File: src/rtl/fetch_stage.sv
// rtl/fetch_stage.sv - instruction fetch stage: PC, imem req/ack, instruction register, stall and branch redirect
// Optional HALT on opcode 4'hF is enabled by defining FETCH_HALT_EN.
module fetch_stage #(
    parameter int ADDR_W  = 8,
    parameter int INSTR_W = 16
) (
    input  logic               clk,
    input  logic               rst_n,
    output logic               imem_req,
    output logic [ADDR_W-1:0]  imem_addr,
    input  logic               imem_ack,
    input  logic [INSTR_W-1:0] imem_rdata,
    input  logic               stall,
    input  logic               branch_taken,
    input  logic [ADDR_W-1:0]  branch_target,
    output logic [INSTR_W-1:0] instr,
    output logic [3:0]         opcode,
    output logic               instr_valid,
    output logic [ADDR_W-1:0]  pc,
    output logic               halted
);

    typedef enum logic [1:0] {
        IDLE  = 2'd0,
        FETCH = 2'd1,
        ISSUE = 2'd2,
        HALT  = 2'd3
    } state_t;

    state_t             state;
    state_t             state_next;
    logic [ADDR_W-1:0]  pc_next;
    logic [INSTR_W-1:0] instr_next;
    logic               redirect;
    logic               is_halt_op;

    assign redirect = branch_taken && (state == FETCH || state == ISSUE);

`ifdef FETCH_HALT_EN
    assign is_halt_op = (instr[INSTR_W-1:INSTR_W-4] == 4'hF);
`else
    assign is_halt_op = 1'b0;
`endif

    always_ff @(posedge clk) begin
        if (!rst_n) begin
            state <= IDLE;
            pc    <= '0;
            instr <= '0;
        end else begin
            state <= state_next;
            pc    <= pc_next;
            instr <= instr_next;
        end
    end

    // Branch wins over ack and stall; a coincident ack's data is dropped.
    always_comb begin
        state_next = state;
        pc_next    = pc;
        instr_next = instr;
        case (state)
            IDLE: state_next = FETCH;
            FETCH: begin
                if (redirect) begin
                    pc_next    = branch_target;
                    state_next = FETCH;
                end else if (imem_ack) begin
                    instr_next = imem_rdata;
                    pc_next    = pc + 1'b1;
                    state_next = ISSUE;
                end
            end
            ISSUE: begin
                if (redirect) begin
                    pc_next    = branch_target;
                    state_next = FETCH;
                end else if (!stall) begin
                    state_next = is_halt_op ? HALT : FETCH;
                end
            end
            HALT: begin
`ifdef FETCH_HALT_EN
                state_next = HALT;
`else
                state_next = IDLE;
`endif
            end
            default: state_next = IDLE;
        endcase
    end

    always_comb begin
        imem_req    = (state == FETCH);
        instr_valid = (state == ISSUE);
`ifdef FETCH_HALT_EN
        halted      = (state == HALT);
`else
        halted      = 1'b0;
`endif
    end

    assign imem_addr = pc;
    assign opcode    = instr[INSTR_W-1:INSTR_W-4];

endmodule
File: config.mk
export PLATFORM = ihp-sg13g2
export DESIGN_NAME = fetch_stage
export DESIGN_NICKNAME = d
export VERILOG_FILES = /design/src/rtl/fetch_stage.sv
export SDC_FILE = /design/constraint.sdc
export NUM_CORES = 1
export LEC_CHECK = 0
export ABC_AREA = 1
export BUFFER_PORTS_ARGS = -buffer_cell sg13g2_buf_4
export CORE_UTILIZATION = 48
export CTS_CLUSTER_DIAMETER = 30
export CTS_CLUSTER_SIZE = 4
export DETAILED_ROUTE_END_ITERATION = 16
export GPL_TIMING_DRIVEN = 0
export PLACE_DENSITY = 0.81
export SETUP_SLACK_MARGIN = 0.5
export SYNTH_ARGS = -nofsm -noshare
export SYNTH_HDL_FRONTEND = slang
export SYNTH_SLANG_ARGS = --single-unit
File: constraint.sdc
create_clock -name clk -period 1.1 [get_ports clk]
set_input_delay 0.22 -clock clk [delete_from_list [all_inputs] [get_ports clk]]
set_output_delay 0.22 -clock clk [all_outputs]
set_load 0.03 [all_outputs]
==> flow_metrics.tcl, run 1 <==
set metrics [dict create \
    outcome "aborted with a tool error" \
    stop_stage "clock tree synthesis (4_1_cts)" \
    error "[ERROR DPL-0038] Utilization greater than 100%, impossible to legalize" \
    die_y_um 106.7 \
    die_w_um 106.7 \
    synth_top_area_cell "dfrbpq_1" \
    synthTopCellsByCount "dfrbpq_1, a21oi_1, inv_1" \
    routabilityCongestion 0.5333 \
    clockBufferDepth 2 \
    io_pins 68 \
    yosysWarnings 1 \
    clock_sinks 26 \
    cts_resized 85 \
    synth_cell_types 23 \
    dp_hpwl_um 4842 \
    rows 18 \
    syn_inst 167 \
    synthFlopType "dfrbpq_1" \
    syn_area_per_cell_um2 14.77 \
    hold_buffers 0 \
    cts_buffers 5 \
    clockRootBuffer "buf_4" \
    yosysTopAreaCellShare_pct 51.66 \
    numPortBuffers 66 \
    initial_utilization_pct 51.01 \
    cts_setup_buffers 32 \
    synth.most_common_cell "dfrbpq_1" \
    htreeDepth 2 \
    syn_area_um2 2466 \
    dp_slack_ns -0.05617 \
    synth_area_leaders "dfrbpq_1, a21oi_1, o21ai_1" \
    synth-seq-area-share_pct 51.66 \
    synth-seq-cells 26 \
]
-- cell families after synthesis --
group                  after synthesis  share of synthesized area, %
buffers and inverters               46                         13.10
DFF                                 26                         51.66
AOI/OAI and AO/OA                   51                         19.35
other                                2                        0.5887
and+or+nand+nor                     42                         15.31
-- through the flow --
| step | cell area, µm² | std cells | hold slack, ns |
|---|---|---|---|
| after floorplan | 2841 | 192 | 0.3296 |
| after global placement | 3799 | 258 | 0.2769 |
| after detailed placement | 3843 | 264 | 0.2855 |
==> inputs of run 2 (changes only) <==
==> config.mk (replaced) <==
export PLATFORM = ihp-sg13g2
export DESIGN_NAME = fetch_stage
export DESIGN_NICKNAME = d
export VERILOG_FILES = /design/src/rtl/fetch_stage.sv
export SDC_FILE = /design/constraint.sdc
export NUM_CORES = 1
export LEC_CHECK = 0
export ABC_AREA = 1
export BUFFER_PORTS_ARGS = -buffer_cell sg13g2_buf_4
export CORE_AREA = 18 18 109 112
export DETAILED_ROUTE_END_ITERATION = 16
export DIE_AREA = 0 0 127 130
export GPL_TIMING_DRIVEN = 0
export PLACE_DENSITY_LB_ADDON = 0.15
export SYNTH_ARGS = -nofsm -noshare
export SYNTH_HDL_FRONTEND = slang
export SYNTH_SLANG_ARGS = --single-unit
==> run 2 against run 1 <==
- the flow now finishes without violations
- synthesized area did not move
- synthesized cell count is the same
==> flow_metrics.tcl, run 2 <==
set metrics [dict create \
    numPortBuffers 66 \
    min_period_ns 0.9934 \
    die_y_um 130 \
    drt_iter0_drc 59 \
    slowest_delay_ns 0.22 \
    hold_path_class "input pin to flip-flop" \
    grt_pass1_vias 1356 \
    final_common_cell "buf_4" \
    outcome "finished, final reports clean" \
    syn_to_final_growth_pct 54.08 \
    slowest_stage "dfrbpq_1" \
    drive_above_1_share_pct 37.23 \
    finClkSkew_ns 0.004275 \
    crit_type "flip-flop to flip-flop" \
    ir_drop_v 0.006274 \
    dp_hpwl_um 4808 \
    multi_input_area_um2 867.3 \
    rsz0062_at_grt "no" \
    via_per_inst 4.493 \
    antenna_found_initial 0 \
    drc 0 \
    synth-seq-area-share_pct 51.66 \
    routabilityCongestion 0.5201 \
    slew_violations 0 \
    worst_pin_slew_ns 0.1928 \
    seq_area_um2 1281 \
    clockBufferDepth 2 \
    taps 0 \
    setup_viol 0 \
    grt_pass1_wl_um 8827 \
    crit_chain "nor2b_2 -> nand3_1 -> nor2b_2 -> nand2_2 -> nand2_2 -> nand2_2 -> nand2_2 -> nor2b_2" \
    placed_area_um2 3649 \
    cp_common_cell "nand2_2" \
    hold_buffers 0 \
    track_usage_pct 4.871 \
    clock_sinks 26 \
    finalCritPeriodShare_pct 90.31 \
    cp.required_ns 1.18 \
    io_pins 68 \
    finalHoldViolations 0 \
    final_cell_mix "buf_4, inv_1, tiehi" \
    cap_violations 0 \
    synth_area_leaders "dfrbpq_1, a21oi_1, o21ai_1" \
    drv_fanout 0 \
    syn_area_um2 2466 \
    htreeDepth 2 \
    wl_per_cell_um 20.51 \
    vias 1231 \
    firstDrtPassIters 4 \
    overflow 0 \
    fill_cells 518 \
    yosysWarnings 1 \
    clockRootBuffer "buf_4" \
    wirelength_um 5619 \
    synth-seq-cells 26 \
    syn_inst 167 \
    p_leak_nw 299.7 \
    synth_cell_types 23 \
    rows 24 \
    clk_pin_slew_ns 0.05 \
    relSlewSlack_pct 92.31 \
    power.total_w 0.002128 \
    synthFlopType "dfrbpq_1" \
    utilization_pct 46.16 \
    cp_data_arrival_time_ns 1.07 \
    diodes 0 \
    cts_tree "built" \
    cts_buffers 5 \
    synth_top_area_cell "dfrbpq_1" \
    die_w_um 127 \
    regMostFlops "instr" \
    largest_reg_flops 16 \
    nNetsFinal 303 \
    start_kind "flip-flop" \
    design_area_um2 3799 \
    synthTopCellsByCount "dfrbpq_1, a21oi_1, inv_1" \
    p_per_area_nw_per_um2 560.1 \
    path_max_fanout 4 \
    synth.most_common_cell "dfrbpq_1" \
    final.setup.tns_ns 0 \
    grt_max_degree 9 \
    clock_latency_ns 0.19 \
    core_area_um2 8230 \
    initial_utilization_pct 29.96 \
    die-area_um2 16510 \
    antenna_left 0 \
    crit_path_end_kind "flip-flop" \
    yosysTopAreaCellShare_pct 51.66 \
    fmax_mhz 1007 \
    syn_area_per_cell_um2 14.77 \
]
[run 2: cell counts after synthesis]
Identical to the previous run, type by type.
[run 2: power breakdown]
part / switching, W / total, W / internal, W
Combinational: 0.000197 / 0.000382 / 0.000185
Sequential: 0.0000252 / 0.00137 / 0.00134
Clock: 0.000204 / 0.000378 / 0.000174
Total: 0.000426 / 0.00213 / 0.00170
[run 2: metal layers]
metal	GRT usage [%]	up-vias	part of all wire, %	wire [µm]
Metal5	0	-	0	0
Metal4	0	0	0.71	40
Metal3	8.100	4	45	2515
Metal2	11.73	501	55	3063
Metal1	-	726	-	-
[run 2: logic make-up (layout without fill, tap and decap cells)]
group	after synthesis	count (layout)	synth area share, %
AOI/OAI and AO/OA	51	51	19.35
DFF	26	26	51.66
buffers and inverters	46	128	13.10
other	2	27	0.5887
and+or+nand+nor	42	42	15.31
[run 2: final cells by class]
cell class | count | area share [%]
tie cells | 27 | 5.158
clock buffers | 5 | 1.910
clock inverters | 2 | 0.2865
repair buffers | 75 | 27.32
inverters | 27 | 4.202
plain buffers | 19 | 4.585
multi-input cells | 93 | 22.83
flip-flops and latches | 26 | 33.72
[run 2: metrics by stage]
| step | instances | hold slack [ns] | worst slack, ns |
|---|---|---|---|
| floorplan | 192 | 0.3296 | 0.08202 |
| global placement | 258 | 0.2777 | 0.07541 |
| detailed placement | 264 | 0.2831 | -0.09373 |
| CTS | 273 | 0.1948 | 0.01961 |
| global route | 274 | 0.1845 | 0.001046 |
| finish | 274 | 0.2028 | 0.1066 |
[run 2: path summary, 6_finish.rpt]
check | startpoint | end | slack [ns] | cells after the start
min | branch_target[2] | imem_addr[2] | 0.20 | 3
max | imem_addr[2] | imem_addr[7] | 0.11 | 8
min reg2reg | instr[0] | instr[0] | 0.29 | 2
max reg2reg | imem_addr[2] | imem_addr[7] | 0.11 | 8
[run 2: worst max-delay path: cells and delay by family, from the launching register on]
family           cells  cell delay, ns
DFF                  1            0.22
and+or+nand+nor      8            0.66
[run 2: timing repair]
item | CTS | global route
setup endpoints to repair | 5 | 21
gates resized for setup | 1 | 13
setup buffers | 2 | 1
pin swaps | 0 | 1
No activity file was read; power rests on OpenSTA's default activity.
==> inputs of run 3 (changes only) <==
--- a/config.mk
+++ b/config.mk
@@ -6,10 +6,10 @@
 export NUM_CORES = 1
 export LEC_CHECK = 0
 export ABC_AREA = 1
-export BUFFER_PORTS_ARGS = -buffer_cell sg13g2_buf_4
 export CORE_AREA = 18 18 109 112
 export DETAILED_ROUTE_END_ITERATION = 16
 export DIE_AREA = 0 0 127 130
+export DONT_BUFFER_PORTS = 1
 export GPL_TIMING_DRIVEN = 0
 export PLACE_DENSITY_LB_ADDON = 0.15
 export SYNTH_ARGS = -nofsm -noshare
==> run 3 against run 2 <==
- clock power grew 2%
- register-to-register slack worse by 0.09 ns
- via count down 8.4%
- maximum frequency shrank 8.6%
- sequential power is 4% higher
- routed wire length is 2.0% higher
- utilization decreased by 10 points
- first-iteration DRC count shrank 25%
- critical path type unchanged
- largest power group unchanged
==> flow_metrics.tcl, run 3 (synthesis results as in run 2) <==
set metrics [dict create \
    drv_fanout 0 \
    final_common_cell "buf_1" \
    cap_violations 0 \
    slowest_stage "dfrbpq_2" \
    core_area_um2 8230 \
    overflow 0 \
    finalCritPeriodShare_pct 98.86 \
    start_kind "flip-flop" \
    worstHoldEndpoint "imem_addr[1]" \
    outcome "finished, final reports clean" \
    syn_to_final_growth_pct 19.43 \
    final.setup.tns_ns 0 \
    drt_iter0_drc 44 \
    p_clk_share_pct 19.0 \
    largest_reg_flops 16 \
    io_pins 68 \
    whs_ns 0.1317 \
    route.metal4.wl_um 21 \
    drc 0 \
    drive_above_1_share_pct 19.35 \
    crit_path_end_kind "flip-flop" \
    crit_chain "inv_4 -> nor2_2 -> nand2b_2 -> buf_8 -> buf_8 -> a21oi_1 -> a21o_1 -> a21oi_1" \
    path_max_fanout 8 \
    antenna_found_initial 0 \
    track_usage_pct 4.718 \
    grt_max_degree 9 \
    rr_startpoint "state[1]" \
    combPwrFrac_pct 10.5 \
    clockRootBuffer "buf_4" \
    switchingPower_w 0.0004205 \
    wl_per_cell_um 26.40 \
    design_area_um2 2945 \
    power.total_w 0.002015 \
    slowest_delay_ns 0.20 \
    fin_cells 217 \
    firstDrtPassIters 3 \
    numPortBuffers 0 \
    swShare_pct 20.86 \
    setup_viol 0 \
    reg2reg_depth 8 \
    metal3_length_um 2557 \
    cp.required_ns 1.17 \
    final_cell_mix "buf_1, inv_1, tiehi" \
    rsz0062_at_grt "yes" \
    crit_type "flip-flop to flip-flop" \
    regMostFlops "instr" \
    initial_utilization_pct 29.96 \
    vias 1127 \
    routabilityCongestion 0.5401 \
    nNetsFinal 246 \
    taps 0 \
    relSlewSlack_pct 91.58 \
    hp-start "branch_target[1]" \
    hold_path_class "input pin to flip-flop" \
    clk_pin_slew_ns 0.05 \
    diodes 0 \
    p_leak_nw 333.5 \
    placed_cells 198 \
    p_seq_share_pct 70.4 \
    cts_tree "built" \
    grt_pass1_vias 1145 \
    via_per_inst 5.194 \
    worst_pin_slew_ns 0.2112 \
    die_w_um 127 \
    reg2reg_to "imem_addr[4]" \
    rows 24 \
    clock_latency_ns 0.20 \
    die-area_um2 16510 \
    slew_violations 0 \
    rrSetupSlack_ns 0.01 \
    finalHoldViolations 0 \
    metal2_length_um 3150 \
    htreeDepth 2 \
    ir_drop_v 0.002404 \
    min_path_cells 2 \
    wirelength_um 5729 \
    placed_area_um2 2691 \
    cts_buffers 5 \
    min_period_ns 1.087 \
    clockBufferDepth 2 \
    finClkSkew_ns 0.003067 \
    die_y_um 130 \
    dp_hpwl_um 4729 \
    cp_data_arrival_time_ns 1.16 \
    p_per_area_nw_per_um2 684.4 \
    grt_pass1_wl_um 8272 \
    intPower_w 0.001595 \
    antenna_left 0 \
    clock_sinks 26 \
    fill_cells 572 \
    fmax_mhz 919.6 \
]
-- run 3: cell type report --
type,instances,area (µm²),area share [%]
inverters,27,163.3,5.545
repair buffers,18,154.2,5.237
plain buffers,19,174.2,5.915
clock buffers,5,72.58,2.465
clock inverters,2,10.89,0.3697
flip-flops and latches,26,1283,43.56
multi-input cells,93,890.9,30.25
tie cells,27,196.0,6.654
-- run 3: layer usage --
| layer | track usage (%) | vias up | part of all wire (%) |
|---|---|---|---|
| Metal4 | 0 | 0 | 0.37 |
| Metal3 | 7.489 | 10 | 45 |
| Metal2 | 11.81 | 497 | 55 |
| Metal5 | 0 | - | 0 |
| Metal1 | - | 620 | - |
-- run 3: worst max path at each step --
stage / cells after the start / endpoint / startpoint
floorplan: 9 / imem_addr[7] / imem_addr[1]
global placement: 9 / imem_addr[7] / imem_addr[1]
detailed placement: 9 / imem_addr[3] / state[1]
CTS: 8 / imem_addr[3] / state[1]
global route: 8 / imem_addr[3] / state[1]
finish: 8 / imem_addr[4] / state[1]
-- run 3: critical path: cells and delay by family (launching register included) --
kind	cells	cell delay [ns]
flip-flops	1	0.20
AO/OA/AOI/OAI	3	0.24
AND/OR/NAND/NOR	2	0.34
buffers and inverters	3	0.18
-- run 3: power by group through the flow --
stage / sequential [W] / combinational [W] / clock (W)
after detailed placement: 0.00144 / 0.000186 / 0
after floorplan: 0.00142 / 0.000149 / 0
after CTS: 0.00142 / 0.000196 / 0.000404
after global routing: 0.00142 / 0.000236 / 0.000443
after global placement: 0.00143 / 0.000176 / 0
final: 0.00142 / 0.000212 / 0.000384
-- run 3: timing repair --
item	CTS	global route
setup buffers	3	9
hold buffers	0	0
pin swaps	3	7
endpoints found under the setup margin	8	19
gates resized for setup	10	12
-- run 3: per-stage QoR --
| step | setup slack [ns] | util, % |
|---|---|---|
| floorplan | 0.08202 | - |
| global route | -0.06179 | 35.78 |
| finish | 0.01257 | 35.78 |
| CTS | -0.01552 | 34.37 |
| global placement | -0.02901 | 32.16 |
| detailed placement | -0.2068 | 32.69 |
==> inputs of run 4 (changes only) <==
==> constraint.sdc (replaced) <==
create_clock -name clk -period 1.1 [get_ports clk]
set_input_delay 0.22 -clock clk [delete_from_list [all_inputs] [get_ports clk]]
set_output_delay 0.22 -clock clk [all_outputs]
set_load 0.005 [all_outputs]
==> run 4 against run 3 <==
- register-to-register slack better by 0.07 ns
- largest cell class unchanged
- worst hold slack hardly changed
- non-clock buffer count is 8 lower
- critical path type unchanged
==> flow_metrics.tcl, run 4 (synthesis results as in run 2) <==
set metrics [dict create \
    outcome "finished, final reports clean" \
    clock_latency_ns 0.20 \
    clk_pin_slew_ns 0.05 \
    p_leak_nw 339.8 \
    cts_tree "built" \
    rr_startpoint "state[1]" \
    fmax_mhz 985.4 \
    clockBufferDepth 2 \
    cap_violations 0 \
    drv_fanout 0 \
    crit_type "flip-flop to flip-flop" \
    crit_chain "inv_4 -> nor2_2 -> nand2b_2 -> buf_4 -> buf_8 -> o21ai_1 -> inv_1 -> nor2_1 -> nor3_1" \
    die-area_um2 16510 \
    multi_input_area_um2 865.5 \
    rsz0062_at_grt "yes" \
    min_path_cells 2 \
    grt_pass1_wl_um 8294 \
    vias 1091 \
    grt_max_degree 9 \
    numPortBuffers 0 \
    endpoint "imem_addr[3]" \
    finalHoldViolations 0 \
    critPathTopFamily "simple AND/OR/NAND/NOR gates" \
    seq_area_um2 1283 \
    rows 24 \
    cp.required_ns 1.16 \
    start_kind "flip-flop" \
    diodes 0 \
    final_cell_mix "inv_1, tiehi, a21oi_1" \
    slowest_delay_ns 0.20 \
    routabilityCongestion 0.5401 \
    utilization_pct 34.59 \
    relSlewSlack_pct 91.64 \
    firstDrtPassIters 4 \
    reg2reg_to "imem_addr[3]" \
    min_period_ns 1.015 \
    overflow 0 \
    hold_path_class "input pin to flip-flop" \
    largest_reg_flops 16 \
    grt_pass1_vias 1146 \
    crit_path_end_kind "flip-flop" \
    power.total_w 0.001927 \
    dp_hpwl_um 4729 \
    drive_above_1_share_pct 17.22 \
    clock_sinks 26 \
    wl_per_cell_um 26.86 \
    via_per_inst 5.220 \
    crit_start "state[1]" \
    initial_utilization_pct 29.96 \
    worst_pin_slew_ns 0.2096 \
    syn_to_final_growth_pct 15.45 \
    fill_cells 570 \
    hold_buffers 0 \
    design_area_um2 2847 \
    placed_cells 198 \
    rrSetupSlack_ns 0.09 \
    slowest_stage "dfrbpq_2" \
    drc 0 \
    taps 0 \
    path_buf_inv 4 \
    antenna_left 0 \
    finClkSkew_ns 0.002831 \
    finalCritPeriodShare_pct 92.26 \
    antenna_found_initial 0 \
    ir_drop_v 0.002281 \
    final.setup.tns_ns 0 \
    cp_data_arrival_time_ns 1.08 \
    reg2reg_depth 9 \
    die_w_um 127 \
    nNetsFinal 238 \
    fin_cells 209 \
    regMostFlops "instr" \
    path_max_fanout 8 \
    io_pins 68 \
    slew_violations 0 \
    die_y_um 130 \
    track_usage_pct 4.736 \
    setup_viol 0 \
    clockRootBuffer "buf_4" \
    p_per_area_nw_per_um2 677.0 \
    placed_area_um2 2691 \
    core_area_um2 8230 \
    path_depth 9 \
    wirelength_um 5613 \
    cts_buffers 5 \
    htreeDepth 2 \
    drt_iter0_drc 44 \
]
-- run 4: cell types whose count changed in the layout (fill, tap and decap cells not counted), moves of 2 or more --
cell	delta
nand2_2	-2
buf_1	-7
nand2_1	+2
a21oi_1	+2
a21oi_2	-2
-- run 4: final cells by class --
cell class / count / share of cell area (%)
buffer: 19 / 5.800
sequential: 26 / 45.06
timing repair buffer: 10 / 3.314
tie: 27 / 6.883
multi-input combinational: 93 / 30.40
inverter: 27 / 5.609
clock inverter: 2 / 0.3824
clock buffer: 5 / 2.549
-- run 4: worst register-to-register path: stages (launching register included) --
cell	delay [ns]
dfrbpq_2	0.20
inv_4	0.03
nor2_2	0.09
nand2b_2	0.12
buf_4	0.10
buf_8	0.08
o21ai_1	0.06
inv_1	0.05
nor2_1	0.04
nor3_1	0.10
-- run 4: how the worst min path moves through the flow --
stage,slack (ns),endpoint,startpoint
6_report,0.13,imem_addr[1],branch_target[1]
5_1_grt,0.12,imem_addr[1],branch_target[1]
4_1_cts,0.12,imem_addr[1],branch_target[1]
3_5_place_dp,0.31,instr[7],instr[7]
3_3_place_gp,0.30,instr[9],instr[9]
2_1_floorplan,0.27,instr[0],instr[0]
-- run 4: report_power, final --
group / switching (W) / internal (W) / total [W]
clock network: 0.000209 / 0.000174 / 0.000384
registers: 0.0000332 / 0.00134 / 0.00138
logic: 0.000100 / 0.0000672 / 0.000167
-- run 4: metrics by stage --
stage | hold WS, ns | setup slack, ns
floorplan | 0.2725 | 0.1874
global placement | 0.2998 | 0.06447
detailed placement | 0.3069 | -0.1031
CTS | 0.1195 | 0.0007201
global route | 0.1163 | -0.006975
finish | 0.1320 | 0.08519
-- run 4: repair_timing --
item | in CTS | in global routing
pin swaps | 0 | 1
endpoints found under the setup margin | 6 | 20
resized for setup | 3 | 11
setup buffers | 2 | 2
-- run 4: layer usage --
layer	wire, µm	track usage (%)	share of wire [%]
Metal2	3056	11.87	54
Metal3	2550	7.511	45
Metal4	6	0	0.11
Metal5	0	0	0
